[src/rtl/alu_ctrl_seq.sv]
// EX-stage ALU control decoder with an iterative unsigned MUL/DIV unit.
// Decode is zero-latency; MUL/DIV stall the pipeline for WIDTH+1 cycles.
//
// state | meaning
// IDLE  | no MUL/DIV in flight; a valid MUL/DIV issues here
// MUL   | shift-add multiply, one multiplier bit per cycle
// DIV   | restoring divide, one quotient bit per cycle
// DONE  | result register just loaded; done pulse, stall released
module alu_ctrl_seq #(
   parameter int WIDTH = 32,
   parameter int CNT_W = 6
) (
   input  logic             clk_i,
   input  logic             rst_i,
   input  logic             flush_i,
   input  logic             valid_i,
   input  logic [1:0]       ALUOp_i,
   input  logic [5:0]       funct_i,
   input  logic [WIDTH-1:0] rs_data_i,
   input  logic [WIDTH-1:0] rt_data_i,
   output logic [2:0]       ALUCtrl_o,
   output logic             stall_o,
   output logic             mdu_done_o,
   output logic [WIDTH-1:0] mdu_result_o
);

   localparam logic [5:0] FUNCT_MUL = 6'b011000;
   localparam logic [5:0] FUNCT_DIV = 6'b011010;

   typedef enum logic [1:0] {
      IDLE = 2'd0,
      MUL  = 2'd1,
      DIV  = 2'd2,
      DONE = 2'd3
   } state_t;

   state_t           state_q, state_d;
   logic [CNT_W-1:0] cnt_q, cnt_d;
   logic [WIDTH-1:0] a_q, a_d;
   logic [WIDTH-1:0] b_q, b_d;
   logic [WIDTH-1:0] acc_q, acc_d;
   logic [WIDTH-1:0] res_d;

   logic             is_mc;
   logic             start;
   logic [WIDTH:0]   rem_sh;
   logic [WIDTH:0]   rem_diff;
   logic             rem_geq;

   always_comb begin
      ALUCtrl_o = 3'b010;
      case (ALUOp_i)
         2'b00: ALUCtrl_o = 3'b010;
         2'b01: ALUCtrl_o = 3'b110;
         2'b10: ALUCtrl_o = 3'b001;
         default: begin
            case (funct_i)
               6'b100000: ALUCtrl_o = 3'b010;
               6'b100010: ALUCtrl_o = 3'b110;
               6'b100100: ALUCtrl_o = 3'b000;
               6'b100101: ALUCtrl_o = 3'b001;
               6'b101010: ALUCtrl_o = 3'b111;
               FUNCT_MUL: ALUCtrl_o = 3'b011;
               FUNCT_DIV: ALUCtrl_o = 3'b100;
               default:   ALUCtrl_o = 3'b010;
            endcase
         end
      endcase
   end

   assign is_mc = (ALUOp_i == 2'b11) && ((funct_i == FUNCT_MUL) || (funct_i == FUNCT_DIV));
   assign start = (state_q == IDLE) && valid_i && is_mc && !flush_i;

   // Remainder lives in acc, quotient bits shift into a as dividend bits shift out.
   assign rem_sh   = {acc_q, a_q[WIDTH-1]};
   assign rem_diff = rem_sh - {1'b0, b_q};
   assign rem_geq  = (rem_sh >= {1'b0, b_q});

   always_comb begin
      state_d = state_q;
      cnt_d   = cnt_q;
      a_d     = a_q;
      b_d     = b_q;
      acc_d   = acc_q;
      res_d   = mdu_result_o;
      stall_o = 1'b0;
      case (state_q)
         IDLE: begin
            if (start) begin
               stall_o = 1'b1;
               a_d     = rs_data_i;
               b_d     = rt_data_i;
               acc_d   = '0;
               cnt_d   = CNT_W'(WIDTH);
               state_d = (funct_i == FUNCT_DIV) ? DIV : MUL;
            end
         end
         MUL: begin
            stall_o = 1'b1;
            cnt_d   = cnt_q - CNT_W'(1);
            if (b_q[0]) acc_d = acc_q + a_q;
            a_d = a_q << 1;
            b_d = b_q >> 1;
            if (cnt_d == '0) begin
               state_d = DONE;
               res_d   = acc_d;
            end
         end
         DIV: begin
            stall_o = 1'b1;
            cnt_d   = cnt_q - CNT_W'(1);
            acc_d   = rem_geq ? rem_diff[WIDTH-1:0] : rem_sh[WIDTH-1:0];
            a_d     = {a_q[WIDTH-2:0], rem_geq};
            if (cnt_d == '0) begin
               state_d = DONE;
               res_d   = a_d;
            end
         end
         DONE: begin
            state_d = IDLE;
         end
         default: begin
            state_d = IDLE;
         end
      endcase
      // Flush aborts without publishing; stall already reflects the current state.
      if (flush_i) begin
         state_d = IDLE;
         res_d   = mdu_result_o;
      end
   end

   always_ff @(posedge clk_i) begin
      if (!rst_i) begin
         state_q      <= IDLE;
         cnt_q        <= '0;
         a_q          <= '0;
         b_q          <= '0;
         acc_q        <= '0;
         mdu_result_o <= '0;
      end else begin
         state_q      <= state_d;
         cnt_q        <= cnt_d;
         a_q          <= a_d;
         b_q          <= b_d;
         acc_q        <= acc_d;
         mdu_result_o <= res_d;
      end
   end

   assign mdu_done_o = (state_q == DONE);

endmodule

[config.mk]
export PLATFORM = ihp-sg13g2
export DESIGN_NAME = alu_ctrl_seq
export DESIGN_NICKNAME = d
export VERILOG_FILES = /design/src/rtl/alu_ctrl_seq.sv
export SDC_FILE = /design/constraint.sdc
export NUM_CORES = 1
export LEC_CHECK = 0
export BUFFER_PORTS_ARGS = -buffer_cell sg13g2_buf_4
export CORE_MARGIN = 25
export CORE_UTILIZATION = 57
export DETAILED_ROUTE_END_ITERATION = 6
export GPL_TIMING_DRIVEN = 0
export PLACE_DENSITY_LB_ADDON = 0.08
export SLEW_MARGIN = 20
export SYNTH_ARGS = -nofsm -noshare
export SYNTH_HDL_FRONTEND = slang
export SYNTH_SLANG_ARGS = --single-unit
[constraint.sdc]
create_clock -name clk_i -period 2.9 [get_ports clk_i]
set_input_delay 0.58 -clock clk_i [delete_from_list [all_inputs] [get_ports clk_i]]
set_output_delay 0.58 -clock clk_i [all_outputs]
set_load 0.01 [all_outputs]
[ihp-sg13g2_excerpts/config.mk]
# Some lines of ihp-sg13g2/config.mk
# The design's config.mk overrides what is set with ?=.
export DONT_USE_CELLS += \
sg13g2_lgcp_1 \
sg13g2_sighold \
sg13g2_slgcp_1 \
sg13g2_dfrbp_2
export MIN_ROUTING_LAYER    ?= Metal2
export MAX_ROUTING_LAYER    ?= Metal5
[ihp-sg13g2_excerpts/tech.lef]
# Some lines of ihp-sg13g2/lef/sg13g2_tech.lef
LAYER Metal2
  TYPE ROUTING ;
  DIRECTION VERTICAL ;
  PITCH 0.48 ;
  WIDTH 0.20 ;
END Metal2
LAYER Metal3
  TYPE ROUTING ;
  DIRECTION HORIZONTAL ;
  PITCH 0.42 ;
  WIDTH 0.20 ;
END Metal3
LAYER Metal4
  TYPE ROUTING ;
  DIRECTION VERTICAL ;
  PITCH 0.48 ;
  WIDTH 0.20 ;
END Metal4
LAYER Metal5
  TYPE ROUTING ;
  DIRECTION HORIZONTAL ;
  PITCH 0.42 ;
  WIDTH 0.20 ;
END Metal5
# Some lines of ihp-sg13g2/lef/sg13g2_stdcell.lef
SITE CoreSite
  CLASS CORE ;
  SIZE 0.48 BY 3.78 ;
END CoreSite
[ihp-sg13g2_excerpts/setRC.tcl]
# Some lines of ihp-sg13g2/setRC.tcl
# kohm/um and pF/um, for estimates until the routed wires are extracted.
set_layer_rc -layer Metal2 -resistance 2.53519E-03 -capacitance 1.69121E-04
set_layer_rc -layer Metal3 -resistance 1.54329E-03 -capacitance 1.82832E-04
set_layer_rc -layer Metal4 -resistance 6.31424E-04 -capacitance 1.66454E-04
set_layer_rc -layer Metal5 -resistance 6.84051E-04 -capacitance 8.57431E-05
set_wire_rc -signal -resistance 2.07259E-03 -capacitance 1.73072E-04
set_wire_rc -clock -resistance 2.48603E-03 -capacitance 1.44812E-04
[ihp-sg13g2_excerpts/cells.lib]
/* Parts of the Liberty data used for synthesis and timing (excerpt, values as in the source). It
   holds, for a selection of cell families, the type with the most total area after synthesis of run
   1. It also covers part of the worst setup path after synthesis of run 1. Some of that path's arcs
   have their delay table, with only the index points near the path's slews and loads. Where several
   tables fit an arc's edges, the slowest sets its delay; tables that set no delay on this path are
   left out. Other cells, attributes and tables are omitted. */
/* ihp-sg13g2/lib/sg13g2_stdcell_typ_1p20V_25C.lib */
library (sg13g2_stdcell_typ_1p20V_25C) {
  delay_model : table_lookup;
  capacitive_load_unit (1,pf);
  leakage_power_unit : "1pW";
  time_unit : "1ns";
  voltage_unit : "1V";
  nom_temperature : 25;
  nom_voltage : 1.2;
  operating_conditions (sg13g2_stdcell_typ_1p20V_25C) {
    process : 1;
    temperature : 25;
    voltage : 1.2;
  }
  lu_table_template (TIMING_DELAY_7x7ds1) {
    variable_1 : input_net_transition;
    variable_2 : total_output_net_capacitance;
  }
  cell (sg13g2_a21oi_1) {
    area : 9.072;
    cell_leakage_power : 114.477;
    pin (Y) {
      direction : "output";
      function : "!((A1*A2)+B1)";
    }
    pin (A1) {
      direction : "input";
      capacitance : 0.00301392;
    }
    pin (A2) {
      direction : "input";
      capacitance : 0.00304949;
    }
    pin (B1) {
      direction : "input";
      capacitance : 0.00287829;
    }
  }
  cell (sg13g2_a221oi_1) {
    area : 14.5152;
    pin (Y) {
      direction : "output";
      function : "!((A1*A2)+(B1*B2)+C1)";
      timing () {
        related_pin : "B2";
        timing_sense : negative_unate;
        timing_type : combinational;
        when : "(A1 * !A2 * B1 * !C1)";
        cell_rise (TIMING_DELAY_7x7ds1) {
          index_1 ("0.0966, 0.174");
          index_2 ("0.001, 0.0234, 0.039");
          values ( \
            "0.136267, 0.33759, 0.475176", \
            "0.157489, 0.364341, 0.502094" \
          );
        }
      }
    }
    pin (A1) {
      direction : "input";
      capacitance : 0.00296655;
    }
    pin (A2) {
      direction : "input";
      capacitance : 0.00300247;
    }
    pin (B1) {
      direction : "input";
      capacitance : 0.00292453;
    }
    pin (B2) {
      direction : "input";
      capacitance : 0.00302059;
    }
    pin (C1) {
      direction : "input";
      capacitance : 0.0028559;
    }
  }
  cell (sg13g2_buf_8) {
    area : 23.5872;
    pin (X) {
      direction : "output";
      function : "A";
      timing () {
        related_pin : "A";
        timing_sense : positive_unate;
        timing_type : combinational;
        cell_fall (TIMING_DELAY_7x7ds1) {
          index_1 ("0.0186, 0.0966");
          index_2 ("0.001, 0.1872, 0.312");
          values ( \
            "0.0630408, 0.128584, 0.164302", \
            "0.100198, 0.166951, 0.202729" \
          );
        }
      }
    }
    pin (A) {
      direction : "input";
      capacitance : 0.00856578;
    }
  }
  cell (sg13g2_dfrbpq_1) {
    area : 48.9888;
    cell_leakage_power : 510.516;
    pin (Q) {
      direction : "output";
      function : "IQ";
      timing () {
        related_pin : "CLK";
        timing_sense : non_unate;
        timing_type : rising_edge;
        cell_fall (TIMING_DELAY_7x7ds1) {
          index_1 ("0.0186, 0.0966");
          index_2 ("0.001, 0.0234");
          values ( \
            "0.154285, 0.209118", \
            "0.191894, 0.246853" \
          );
        }
      }
    }
    pin (CLK) {
      direction : "input";
      capacitance : 0.00276968;
    }
    pin (D) {
      direction : "input";
      capacitance : 0.00141962;
    }
    pin (RESET_B) {
      direction : "input";
      capacitance : 0.00508666;
    }
    ff (IQ,IQN) {
      clear : "RESET_B'";
      clocked_on : "CLK";
      next_state : "D";
    }
  }
  cell (sg13g2_nand2_1) {
    area : 7.2576;
    cell_leakage_power : 81.2456;
    pin (Y) {
      direction : "output";
      function : "!(A*B)";
    }
    pin (A) {
      direction : "input";
      capacitance : 0.00288593;
    }
    pin (B) {
      direction : "input";
      capacitance : 0.00297812;
    }
  }
  cell (sg13g2_nand3_1) {
    area : 9.072;
    pin (Y) {
      direction : "output";
      function : "!(A*B*C)";
      timing () {
        related_pin : "C";
        timing_sense : negative_unate;
        timing_type : combinational;
        cell_fall (TIMING_DELAY_7x7ds1) {
          index_1 ("0.0186, 0.0966");
          index_2 ("0.001, 0.0234");
          values ( \
            "0.0571511, 0.192513", \
            "0.0828929, 0.223763" \
          );
        }
      }
    }
    pin (A) {
      direction : "input";
      capacitance : 0.00287977;
    }
    pin (B) {
      direction : "input";
      capacitance : 0.00300949;
    }
    pin (C) {
      direction : "input";
      capacitance : 0.00297917;
    }
  }
  cell (sg13g2_nor2_1) {
    area : 7.2576;
    cell_leakage_power : 82.9235;
    pin (Y) {
      direction : "output";
      function : "!(A+B)";
    }
    pin (A) {
      direction : "input";
      capacitance : 0.00304068;
    }
    pin (B) {
      direction : "input";
      capacitance : 0.00291906;
    }
  }
  cell (sg13g2_nor4_2) {
    area : 21.7728;
    pin (Y) {
      direction : "output";
      function : "!(A+B+C+D)";
      timing () {
        related_pin : "A";
        timing_sense : negative_unate;
        timing_type : combinational;
        cell_rise (TIMING_DELAY_7x7ds1) {
          index_1 ("0.0186, 0.0966, 0.174");
          index_2 ("0.001, 0.0468, 0.078");
          values ( \
            "0.111204, 0.386114, 0.570494", \
            "0.13666, 0.41212, 0.597162", \
            "0.153314, 0.431654, 0.616906" \
          );
        }
      }
    }
    pin (A) {
      direction : "input";
      capacitance : 0.00575888;
    }
    pin (B) {
      direction : "input";
      capacitance : 0.00571716;
    }
    pin (C) {
      direction : "input";
      capacitance : 0.00567206;
    }
    pin (D) {
      direction : "input";
      capacitance : 0.00553397;
    }
  }
  cell (sg13g2_or3_1) {
    area : 12.7008;
    pin (X) {
      direction : "output";
      function : "(A+B+C)";
      timing () {
        related_pin : "B";
        timing_sense : positive_unate;
        timing_type : combinational;
        cell_fall (TIMING_DELAY_7x7ds1) {
          index_1 ("0.0186, 0.0966, 0.174");
          index_2 ("0.001, 0.0234");
          values ( \
            "0.128107, 0.203094", \
            "0.156272, 0.231527", \
            "0.177169, 0.254006" \
          );
        }
      }
    }
    pin (A) {
      direction : "input";
      capacitance : 0.00259423;
    }
    pin (B) {
      direction : "input";
      capacitance : 0.00252763;
    }
    pin (C) {
      direction : "input";
      capacitance : 0.00240308;
    }
  }
}
Cells and area after synthesis of run 1, for the excerpt's cell types
Cells by type
  dfrbpq_1: count 136, area 6662.5 µm²
  a21oi_1: count 238, area 2159.1 µm²
  nand2_1: count 232, area 1683.8 µm²
  nor2_1: count 220, area 1596.7 µm²
  nand3_1: count 35, area 317.5 µm²
  a221oi_1: count 21, area 304.8 µm²
  nor4_2: count 6, area 130.6 µm²
  or3_1: count 9, area 114.3 µm²
  buf_8: count 1, area 23.6 µm²
  types not in the excerpt (26): count 703, area 7013.2 µm²
  total: count 1601, area 20006.1 µm²

Worst setup path after synthesis of run 1, arc by arc
OpenSTA, ideal clock, no wires.
Launch
  path type: reg2reg
  clock arrival at the launching flip-flop: 0.0000 ns
Arcs
  dfrbpq_1: arc CLK->Q, transitions rise->fall, slew at the input 0.0000 ns, fanout 1, load 0.0084 pF, cell delay 0.1635 ns, arrival at the output 0.1635 ns
  buf_8: arc A->X, transitions fall->fall, slew at the input 0.0358 ns, fanout 5, load 0.0125 pF, cell delay 0.0753 ns, arrival at the output 0.2388 ns
  nor2b_2: arc B_N->Y, transitions fall->fall, slew at the input 0.0209 ns, fanout 3, load 0.0106 pF, cell delay 0.0836 ns, arrival at the output 0.3224 ns
  a21o_1: arc A2->X, transitions fall->fall, slew at the input 0.0352 ns, fanout 1, load 0.0036 pF, cell delay 0.1146 ns, arrival at the output 0.4369 ns
  buf_4: arc A->X, transitions fall->fall, slew at the input 0.0292 ns, fanout 5, load 0.0171 pF, cell delay 0.0787 ns, arrival at the output 0.5157 ns
  o21ai_1: arc A2->Y, transitions fall->rise, slew at the input 0.0284 ns, fanout 2, load 0.0057 pF, cell delay 0.0953 ns, arrival at the output 0.6110 ns
  nand3_1: arc C->Y, transitions rise->fall, slew at the input 0.0963 ns, fanout 4, load 0.0142 pF, cell delay 0.1655 ns, arrival at the output 0.7765 ns
  a221oi_1: arc B2->Y, transitions fall->rise, slew at the input 0.1407 ns, fanout 1, load 0.0029 pF, cell delay 0.1658 ns, arrival at the output 0.9423 ns
  a221oi_1: arc B1->Y, transitions rise->fall, slew at the input 0.1142 ns, fanout 1, load 0.0036 pF, cell delay 0.0942 ns, arrival at the output 1.0366 ns
  buf_4: arc A->X, transitions fall->fall, slew at the input 0.0750 ns, fanout 7, load 0.0230 pF, cell delay 0.1049 ns, arrival at the output 1.1415 ns
  nor4_2: arc A->Y, transitions fall->rise, slew at the input 0.0341 ns, fanout 2, load 0.0060 pF, cell delay 0.1460 ns, arrival at the output 1.2874 ns
  a221oi_1: arc C1->Y, transitions rise->fall, slew at the input 0.1222 ns, fanout 1, load 0.0036 pF, cell delay 0.0638 ns, arrival at the output 1.3512 ns
  buf_4: arc A->X, transitions fall->fall, slew at the input 0.0801 ns, fanout 6, load 0.0293 pF, cell delay 0.1118 ns, arrival at the output 1.4631 ns
  nor4_2: arc A->Y, transitions fall->rise, slew at the input 0.0387 ns, fanout 2, load 0.0059 pF, cell delay 0.1473 ns, arrival at the output 1.6104 ns
  nor4_1: arc A->Y, transitions rise->fall, slew at the input 0.1172 ns, fanout 2, load 0.0082 pF, cell delay 0.0931 ns, arrival at the output 1.7035 ns
  or3_1: arc B->X, transitions fall->fall, slew at the input 0.0638 ns, fanout 1, load 0.0036 pF, cell delay 0.1530 ns, arrival at the output 1.8564 ns
  buf_4: arc A->X, transitions fall->fall, slew at the input 0.0363 ns, fanout 10, load 0.0287 pF, cell delay 0.0902 ns, arrival at the output 1.9467 ns
  or3_1: arc C->X, transitions fall->fall, slew at the input 0.0370 ns, fanout 1, load 0.0029 pF, cell delay 0.1259 ns, arrival at the output 2.0725 ns
  a221oi_1: arc B1->Y, transitions fall->rise, slew at the input 0.0343 ns, fanout 1, load 0.0057 pF, cell delay 0.1430 ns, arrival at the output 2.2156 ns
  nor4_2: arc B->Y, transitions rise->fall, slew at the input 0.1413 ns, fanout 1, load 0.0029 pF, cell delay 0.0746 ns, arrival at the output 2.2902 ns
  a221oi_1: arc B1->Y, transitions fall->rise, slew at the input 0.0468 ns, fanout 1, load 0.0014 pF, cell delay 0.1088 ns, arrival at the output 2.3990 ns
At the end point
  data arrival time: 2.3990 ns
  required time: 2.7617 ns
  setup slack: 0.3628 ns

==> reports/results.ini, run 1 <==
[power_and_ir_drop]
power_frac_clock_pct = 46.1
switching_share_pct = 16.4
ir_drop_v = 0.00851
pwr-share-seq_pct = 49.6
intPower_uw = 4290
powerDensity_nw_per_um2 = 203
p_sw_uw = 842
power.total_uw = 5140
leakage_uw = 0.725
combPwrFrac_pct = 4.3

[floorplan]
tap-cell-count = 0
die_x_um = 237
io_pins = 113
rows = 49
die_h_um = 237
core-area_sq_um = 34600
start_util_pct = 57.9
dieArea_sq_um = 56300

[drt]
wire_per_inst_um = 27.6
vias = 12400
drc = 0
via_per_inst = 6.16
antenna_left = 0
drtIter0Drc = 983
routed_wl_mm = 55.7
first_pass_iters = 5

[sta]
post-route-period-util_pct = 99.6
period_needed_ns = 2.89
slew_violations = 0
max_freq_mhz = 346
slew_headroom_pct = 83.6
timing.setup.tns_ns = 0
finClkSkew_ns = 0.0117
fin_ws_ns = 0.0123
worstMarginPinSlew_ns = 0.410
hold_violations = 0
drv_fanout = 1
finalSetupViolCount = 0
rsz0062_at_grt = yes

[cells_and_area]
final_area_sq_um = 25400
n_antenna_cell = 0
final_common_cell = buf_1
nets = 2087
drive_gt1_share_pct = 11.8
final_cell_mix = buf_1 (251), nand2_1 (232), a21oi_1 (231)
area.growth.synth_to_final_pct = 26.7

[min_path]
min_to = mdu_result_o[25]
whs_path_depth = 2
hold_path_class = flop to flop
min-delay-start = mdu_result_o[25]

[status]
violations = fanout limit
status = complete, but fails checks

[critical_path]
crit_path_end_kind = flop
worst_path_largest_cell_delay_ns = 0.21
ff2ff_setup_slack_ns = 0.01
crit_type = flop to flop
cp.arrival_ns = 3.13
required_ns = 3.14
reg2reg_depth = 23
worstReg2RegEnd = acc_q[1]
timing.rr.start = acc_q[0]
worst_path_max_delay_cell = nor4_2
path_cells = buf_8 -> nand2b_1 -> a21o_2 -> o21ai_1 -> nand3_1 -> a221oi_1 -> a221oi_1 -> buf_4 -> nor4_2 -> a221oi_1 -> buf_4 -> buf_8 -> nor4_2 -> nor4_2 -> or3_1 -> buf_8 -> buf_16 -> buf_16 -> buf_16 -> nor2_2 -> xor2_1 -> nand2_1 -> a21oi_1
cp_max_fo = 8
crit_path_start_kind = flop

[cts]
clkSinkCount = 136
clock-root-buffer = buf_8
clock_path_buffers = 3
holdBufCountCts = 0
numCtsBuffers = 49
clkTransAtPathRegs_ns = 0.03
h-tree-depth = 5
worstSkewPairLatency_ns = 0.38
cts_tree = done

[grt]
grt_start_max_net_pins = 17
antenna_found_initial = 0
grtUsageTotal_pct = 13.0
grt_pass1_wl_mm = 83.8
grt_pass1_vias = 12000
grt-ovfl-total = 0

[placement]
placed_cell_area_sq_um = 23300
dp_slack_ns = -0.483
hpwl_mm = 43.7
routabilityCongestion = 0.513
portBuffers = 111

[job]
cap_viol_max_count = 0

[synth]
synthCells = 1601
yosysUniqueCellTypes = 35
synth_warnings = 1
synth.yosys.seq_area_share_pct = 33.3
synth_area_sq_um = 20000
synthTopCellsByArea = dfrbpq_1 (33%), a21oi_1 (11%), nand2_1 (8.4%)
synthFlopType = dfrbpq_1
synth.top_cell.area_share_pct = 33.3
synth_top_area_cell = dfrbpq_1
ys_seq_elements = 136
syn_area_per_cell_sq_um = 12.5

==> power by group through the flow <==
stage                     sequential (uW)  combinational [uW]  clock, uW
after CTS                            2550                 199       2370
after floorplan                      2570                93.1          0
after detailed placement             2570                 192          0
after global routing                 2550                 237       2470
final                                2550                 219       2370
after global placement               2570                 180          0
==> registers in the layout (all words and copies together), names as in the netlist <==
register	cells
a_q	32
acc_q	32
b_q	32
mdu_result_o	32
cnt_q	6
state_q	2
==> critical path, delay by kind of cell (launching register included) <==
kind | cells | cell delay (ns)
and+or+nand+nor | 8 | 0.96
AOI/OAI and AO/OA | 6 | 0.77
buffers and inverters | 8 | 0.71
DFF | 1 | 0.19
xor gates and xnor gates | 1 | 0.15
==> logic make-up (layout without fill, tap and decap cells) <==
group / after synthesis / after routing / synth area share [%]
and+or+nand+nor: 709 / 709 / 29.5
muxes: 17 / 17 / 1.54
DFF: 136 / 136 / 33.3
buffers and inverters: 223 / 504 / 8.04
xor gates and xnor gates: 115 / 115 / 8.34
AOI/OAI and AO/OA: 400 / 400 / 19.3
other: 1 / 136 / 0.0363
==> repair_timing <==
action,4_1_cts,5_1_grt
pin swaps,8,25
hold endpoints to repair,0,0
endpoints found under the setup margin,34,36
gates resized for setup,14,56
setup buffers,17,20
==> Yosys cell counts (26+ instances only) <==
master and n:
a21oi_1 238, a22oi_1 34, and2_1 50, buf_1 148
dfrbpq_1 136, inv_1 52, nand2_1 232, nand2b_1 36
nand3_1 35, nor2_1 220, nor3_1 26, o21ai_1 93
xnor2_1 87, xor2_1 28
==> how the worst max path moves through the flow <==
| stage | slack, ns | from | endpoint |
|---|---|---|---|
| after floorplan | 0.36 | b_q[0] | acc_q[28] |
| after global placement | -0.06 | b_q[0] | acc_q[3] |
| after detailed placement | -0.48 | b_q[0] | acc_q[28] |
| after CTS | 0.01 | acc_q[6] | acc_q[31] |
| after global routing | -0.09 | acc_q[0] | acc_q[1] |
| final | 0.01 | acc_q[0] | acc_q[1] |
==> routing by layer <==
metal / vias to the layer above / routed length, um / track usage [%] / part of all wire, %
Metal1: 6144 / - / - / -
Metal2: 5602 / 25200 / 30.6 / 45
Metal3: 667 / 25100 / 21.0 / 45
Metal4: 19 / 5290 / 1.76 / 9.5
Metal5: - / 170 / 0 / 0.31
==> area by class of cell <==
type                       count  area (sq um)
multi-input combinational   1241         11900
fill                        1699          9230
sequential                   136          6670
timing repair buffer         237          2710
clock buffer                  49          1500
buffer                       158          1280
tie                          136           987
inverter                      52           288
clock inverter                 8          43.5
==> stage by stage <==
stage          hold slack [ns]  instances  utilization (%)
2_1_floorplan            0.275       1736                -
3_3_place_gp             0.285       1847             65.3
3_5_place_dp             0.289       1940             67.3
4_1_cts                  0.296       2014             72.3
5_1_grt                  0.313       2017             73.3
6_report                 0.294       2017             73.3
No activity file was read; power rests on OpenSTA's default activity.
==> inputs of run 2 (changes only) <==
--- a/config.mk
+++ b/config.mk
@@ -6,6 +6,7 @@
 export NUM_CORES = 1
 export LEC_CHECK = 0
 export BUFFER_PORTS_ARGS = -buffer_cell sg13g2_buf_4
+export CAP_MARGIN = 10
 export CORE_MARGIN = 25
 export CORE_UTILIZATION = 57
 export DETAILED_ROUTE_END_ITERATION = 6
==> constraint.sdc (replaced) <==
create_clock -name clk_i -period 2.9 [get_ports clk_i]
set_input_delay 0.145 -clock clk_i [delete_from_list [all_inputs] [get_ports clk_i]]
set_output_delay 0.145 -clock clk_i [all_outputs]
set_load 0.01 [all_outputs]
==> reports/results.ini, run 2 (same netlist as run 1, synthesis figures left out) <==
[cts]
clock_path_buffers = 3
numCtsBuffers = 49
h-tree-depth = 5
clock-root-buffer = buf_8
clkSinkCount = 136
cts_tree = done
clkTransAtPathRegs_ns = 0.03
worstSkewPairLatency_ns = 0.38

[critical_path]
cp.arrival_ns = 3.11
crit_path_end_kind = flop
crit_path_start_kind = flop
setup.worst_path.start = acc_q[0]
timing.rr.start = acc_q[0]
required_ns = 3.14
path_cells = buf_8 -> nand2b_1 -> a21o_2 -> o21ai_1 -> nand3_1 -> a221oi_1 -> a221oi_1 -> buf_4 -> nor4_2 -> a221oi_1 -> buf_4 -> buf_8 -> nor4_2 -> nor4_2 -> or3_1 -> buf_8 -> buf_16 -> buf_16 -> buf_16 -> nor2_2 -> xor2_1 -> nand2_1 -> a21oi_1
worst_path_max_delay_cell = nor4_2
path_delay_family = simple AND/OR/NAND/NOR gates
worst_path_largest_cell_delay_ns = 0.21
crit_buf_inv = 8
crit_type = flop to flop
cp_max_fo = 8

[cells_and_area]
finish.utilization_pct = 73.6
nets = 2094
final_common_cell = buf_1
area.growth.synth_to_final_pct = 27.3
final_cell_count_no_fill = 2024
n_antenna_cell = 0
final_cell_mix = buf_1 (251), nand2_1 (232), a21oi_1 (231)
drive_gt1_share_pct = 11.7

[placement]
portBuffers = 111
dp_cells = 1940
hpwl_mm = 43.7
routabilityCongestion = 0.513

[drt]
route.metal3.wl_mm = 25.0
routed_wl_mm = 55.7
metal4WireLength_mm = 5.67
antenna_left = 0
first_pass_iters = 5
via_per_inst = 6.17
drt-metal2-wl_mm = 24.8
drtIter0Drc = 938
wire_per_inst_um = 27.5
drc = 0
vias = 12500

[power_and_ir_drop]
power_frac_clock_pct = 46.1
ir_drop_v = 0.00853
leakage_uw = 0.722
pwr-share-seq_pct = 49.5
p_sw_uw = 844
combPwrFrac_pct = 4.4
intPower_uw = 4300
powerDensity_nw_per_um2 = 202
power.total_uw = 5140
switching_share_pct = 16.4

[sta]
hold_violations = 0
rsz0062_at_grt = yes
drv_fanout = 1
worstMarginPinSlew_ns = 0.436
post-route-period-util_pct = 99.0
slew_violations = 0
finClkSkew_ns = 0.0108
period_needed_ns = 2.87
timing.setup.tns_ns = 0
slew_headroom_pct = 82.6
max_freq_mhz = 348
finalSetupViolCount = 0

[min_path]
hold_path_class = input port to flop
min-delay-start = rt_data_i[9]

[grt]
grt-ovfl-total = 0
antenna_found_initial = 0
grt_start_max_net_pins = 17
grtUsageTotal_pct = 13.1
grt_pass1_vias = 12000
grt_pass1_wl_mm = 83.9

[status]
status = complete, but fails checks
violations = fanout limit

[floorplan]
start_util_pct = 57.9
dieArea_sq_um = 56300
core-area_sq_um = 34600
die_h_um = 237
io_pins = 113
tap-cell-count = 0
die_x_um = 237
rows = 49

[job]
cap_viol_max_count = 0

==> run 2: cell types whose count changed in the layout (fill, tap and decap cells not counted), sizes merged <==
| cell | previous run | this run |
|---|---|---|
| dlygate4sd3 | 0 | 7 |
==> run 2: worst min-delay path: cells and delay by family <==
family / cells / cell delay, ns
AO/OA/AOI/OAI: 2 / 0.10
AND/OR/NAND/NOR: 2 / 0.06
buffers and inverters: 1 / 0.06
==> run 2: metal layers <==
| metal | vias to the layer above | part of all wire, % | global-route usage [%] |
|---|---|---|---|
| Metal5 | - | 0.44 | 0 |
| Metal4 | 28 | 10 | 1.76 |
| Metal3 | 723 | 45 | 21.0 |
| Metal2 | 5591 | 45 | 30.7 |
| Metal1 | 6154 | - | - |
==> run 2: power by group through the flow <==
stage | logic (uW) | clock network [uW] | registers (uW)
2_1_floorplan | 93.1 | 0 | 2570
3_3_place_gp | 180 | 0 | 2570
3_5_place_dp | 192 | 0 | 2570
4_1_cts | 203 | 2370 | 2550
5_1_grt | 244 | 2470 | 2550
6_report | 225 | 2370 | 2550
==> run 2: timing repair <==
action	CTS	global route
setup endpoints to repair	33	36
pin swaps	8	25
hold buffers	4	3
setup buffers	17	20
resized for setup	13	56
endpoints found under the hold margin	5	3
==> run 2: per-stage QoR <==
stage                     hold slack (ns)  setup WS [ns]  cell area (sq um)
after floorplan                     0.259          0.363              21000
after detailed placement            0.289         -0.483              23300
after global placement              0.285        -0.0625              22600
final                              0.0240         0.0276              25500
after CTS                         0.00452         0.0133              25100
after global routing              0.00154        -0.0854              25500
==> run 2: area by class of cell <==
class,instances,area (sq um)
clock buffers,49,1500
repair buffers,244,2830
flip-flops and latches,136,6670
inverters,52,287
clock inverters,8,43.5
multi-input cells,1241,11900
fillers,1685,9120
tie cells,136,987
plain buffers,158,1280
==> run 2: final timing paths <==
path / end / slack [ns] / depth (start not counted)
worst max register to register: acc_q[1] / 0.03 / 23
worst max-delay path: acc_q[1] / 0.03 / 23
worst min register to register: mdu_result_o[25] / 0.29 / 2
worst min-delay path: b_q[9] / 0.02 / 5
==> inputs of run 3 (changes only) <==
--- a/config.mk
+++ b/config.mk
@@ -6,9 +6,10 @@
 export NUM_CORES = 1
 export LEC_CHECK = 0
 export BUFFER_PORTS_ARGS = -buffer_cell sg13g2_buf_4
-export CAP_MARGIN = 10
+export CAP_MARGIN = 20
 export CORE_MARGIN = 25
 export CORE_UTILIZATION = 57
+export CTS_BUF_LIST = sg13g2_buf_2 sg13g2_buf_4 sg13g2_buf_8
 export DETAILED_ROUTE_END_ITERATION = 6
 export GPL_TIMING_DRIVEN = 0
 export PLACE_DENSITY_LB_ADDON = 0.08
==> reports/results.ini, run 3 (same netlist as run 1, synthesis figures left out) <==
[status]
status = complete, but fails checks
violations = fanout limit

[sta]
timing.setup.tns_ns = 0
drv_fanout = 1
worstMarginPinSlew_ns = 0.419
finalSetupViolCount = 0
slew_headroom_pct = 83.3
worst_hold_slack_ns = 0.0653
finClkSkew_ns = 0.00739
hold_violations = 0
slew_violations = 0
period_needed_ns = 2.83
max_freq_mhz = 353
post-route-period-util_pct = 97.6

[drt]
drc = 0
first_pass_iters = 5
vias = 12400
wire_per_inst_um = 27.1
antenna_left = 0
drtIter0Drc = 938
routed_wl_mm = 54.5
via_per_inst = 6.13

[cts]
h-tree-depth = 5
clkSinkCount = 136
worstSkewPairLatency_ns = 0.30
clock_path_buffers = 3
cts_tree = done
clkTransAtPathRegs_ns = 0.03
numCtsBuffers = 49
holdBufCountCts = 0
clock-root-buffer = buf_8

[critical_path]
cp_max_fo = 8
required_ns = 3.07
path_cells = buf_8 -> nand2b_1 -> a21o_2 -> o21ai_1 -> nand3_1 -> a221oi_1 -> a221oi_1 -> buf_4 -> nor4_2 -> a221oi_1 -> buf_4 -> nor4_2 -> buf_1 -> nor4_2 -> or3_1 -> buf_8 -> buf_16 -> buf_16 -> buf_16 -> nor2_2 -> xor2_1 -> nand2_1 -> a21oi_1
worst_path_largest_cell_delay_ns = 0.19
crit_type = flop to flop
worst_path_max_delay_cell = dfrbpq_1
crit_path_end_kind = flop
cp.arrival_ns = 3.00
crit_path_start_kind = flop

[placement]
portBuffers = 111
routabilityCongestion = 0.513
dp_cells = 1940
hpwl_mm = 43.7
placed_cell_area_sq_um = 23300

[grt]
use_metal2_pct = 29.9
grt-busiest-layer = Metal2
grt_use_metal3_pct = 20.9
grt_pass1_vias = 11900
grt_pass1_wl_mm = 82.6
antenna_found_initial = 0
use_metal4_pct = 1.49
grt-ovfl-total = 0
grt_start_max_net_pins = 17
grtUsageTotal_pct = 12.8

[cells_and_area]
fillers = 1730
final_cell_mix = buf_1 (248), a21oi_1 (232), nand2_1 (232)
final_common_cell = buf_1
area.growth.synth_to_final_pct = 24.8
drive_gt1_share_pct = 11.4
nets = 2086
final_cell_count_no_fill = 2016
final_area_sq_um = 25000
n_antenna_cell = 0

[floorplan]
tap-cell-count = 0
io_pins = 113
die_x_um = 237
dieArea_sq_um = 56300
die_h_um = 237
rows = 49
start_util_pct = 57.9
core-area_sq_um = 34600

[power_and_ir_drop]
powerDensity_nw_per_um2 = 186
ir_drop_v = 0.00564
power.total_uw = 4650
leakage_uw = 0.739

[min_path]
hold_path_class = input port to flop

[job]
cap_viol_max_count = 0

==> run 3: per-layer routing <==
metal | wire, um | part of all wire (%)
Metal4 | 5340 | 9.8
Metal2 | 24200 | 44
Metal5 | 244 | 0.45
Metal3 | 24800 | 45
==> run 3: timing repair <==
item,4_1_cts,5_1_grt
pin swaps,8,22
resized for setup,13,45
setup buffers,17,18
endpoints found under the setup margin,33,33
==> run 3: where the power goes <==
part | switching (uW) | internal, uW | total [uW]
clock | 647 | 1240 | 1890
combinational | 112 | 104 | 217
sequential | 1.64 | 2550 | 2550
total | 762 | 3890 | 4650
==> run 3: path summary, 6_finish.rpt <==
check | start | to | slack, ns | cells after the start
max | acc_q[0] | acc_q[1] | 0.07 | 23
max reg2reg | acc_q[0] | acc_q[1] | 0.07 | 23
min | flush_i | state_q[1] | 0.07 | 3
min reg2reg | mdu_result_o[22] | mdu_result_o[22] | 0.29 | 2
==> run 3: critical path: cells and delay by family, from the launching register on <==
kind            cells  cell delay [ns]
buf+inv             8             0.75
simple gates        8             0.87
flops               1             0.19
xor+xnor            1             0.15
compound gates      6             0.75
==> run 3: cell type report <==
type	instances	area, sq um	area share, %
repair buffers	235	2700	10.8
multi-input cells	1241	11900	47.5
clock buffers	49	1160	4.63
tie cells	136	987	3.95
plain buffers	159	1270	5.10
flip-flops and latches	136	6660	26.7
inverters	52	285	1.14
clock inverters	8	43.5	0.174
==> run 3: per-stage QoR <==
stage / util [%] / worst slack [ns]
floorplan: - / 0.363
global placement: 65.3 / -0.0625
detailed placement: 67.3 / -0.483
CTS: 71.3 / 0.0141
global route: 72.2 / -0.102
finish: 72.2 / 0.0709
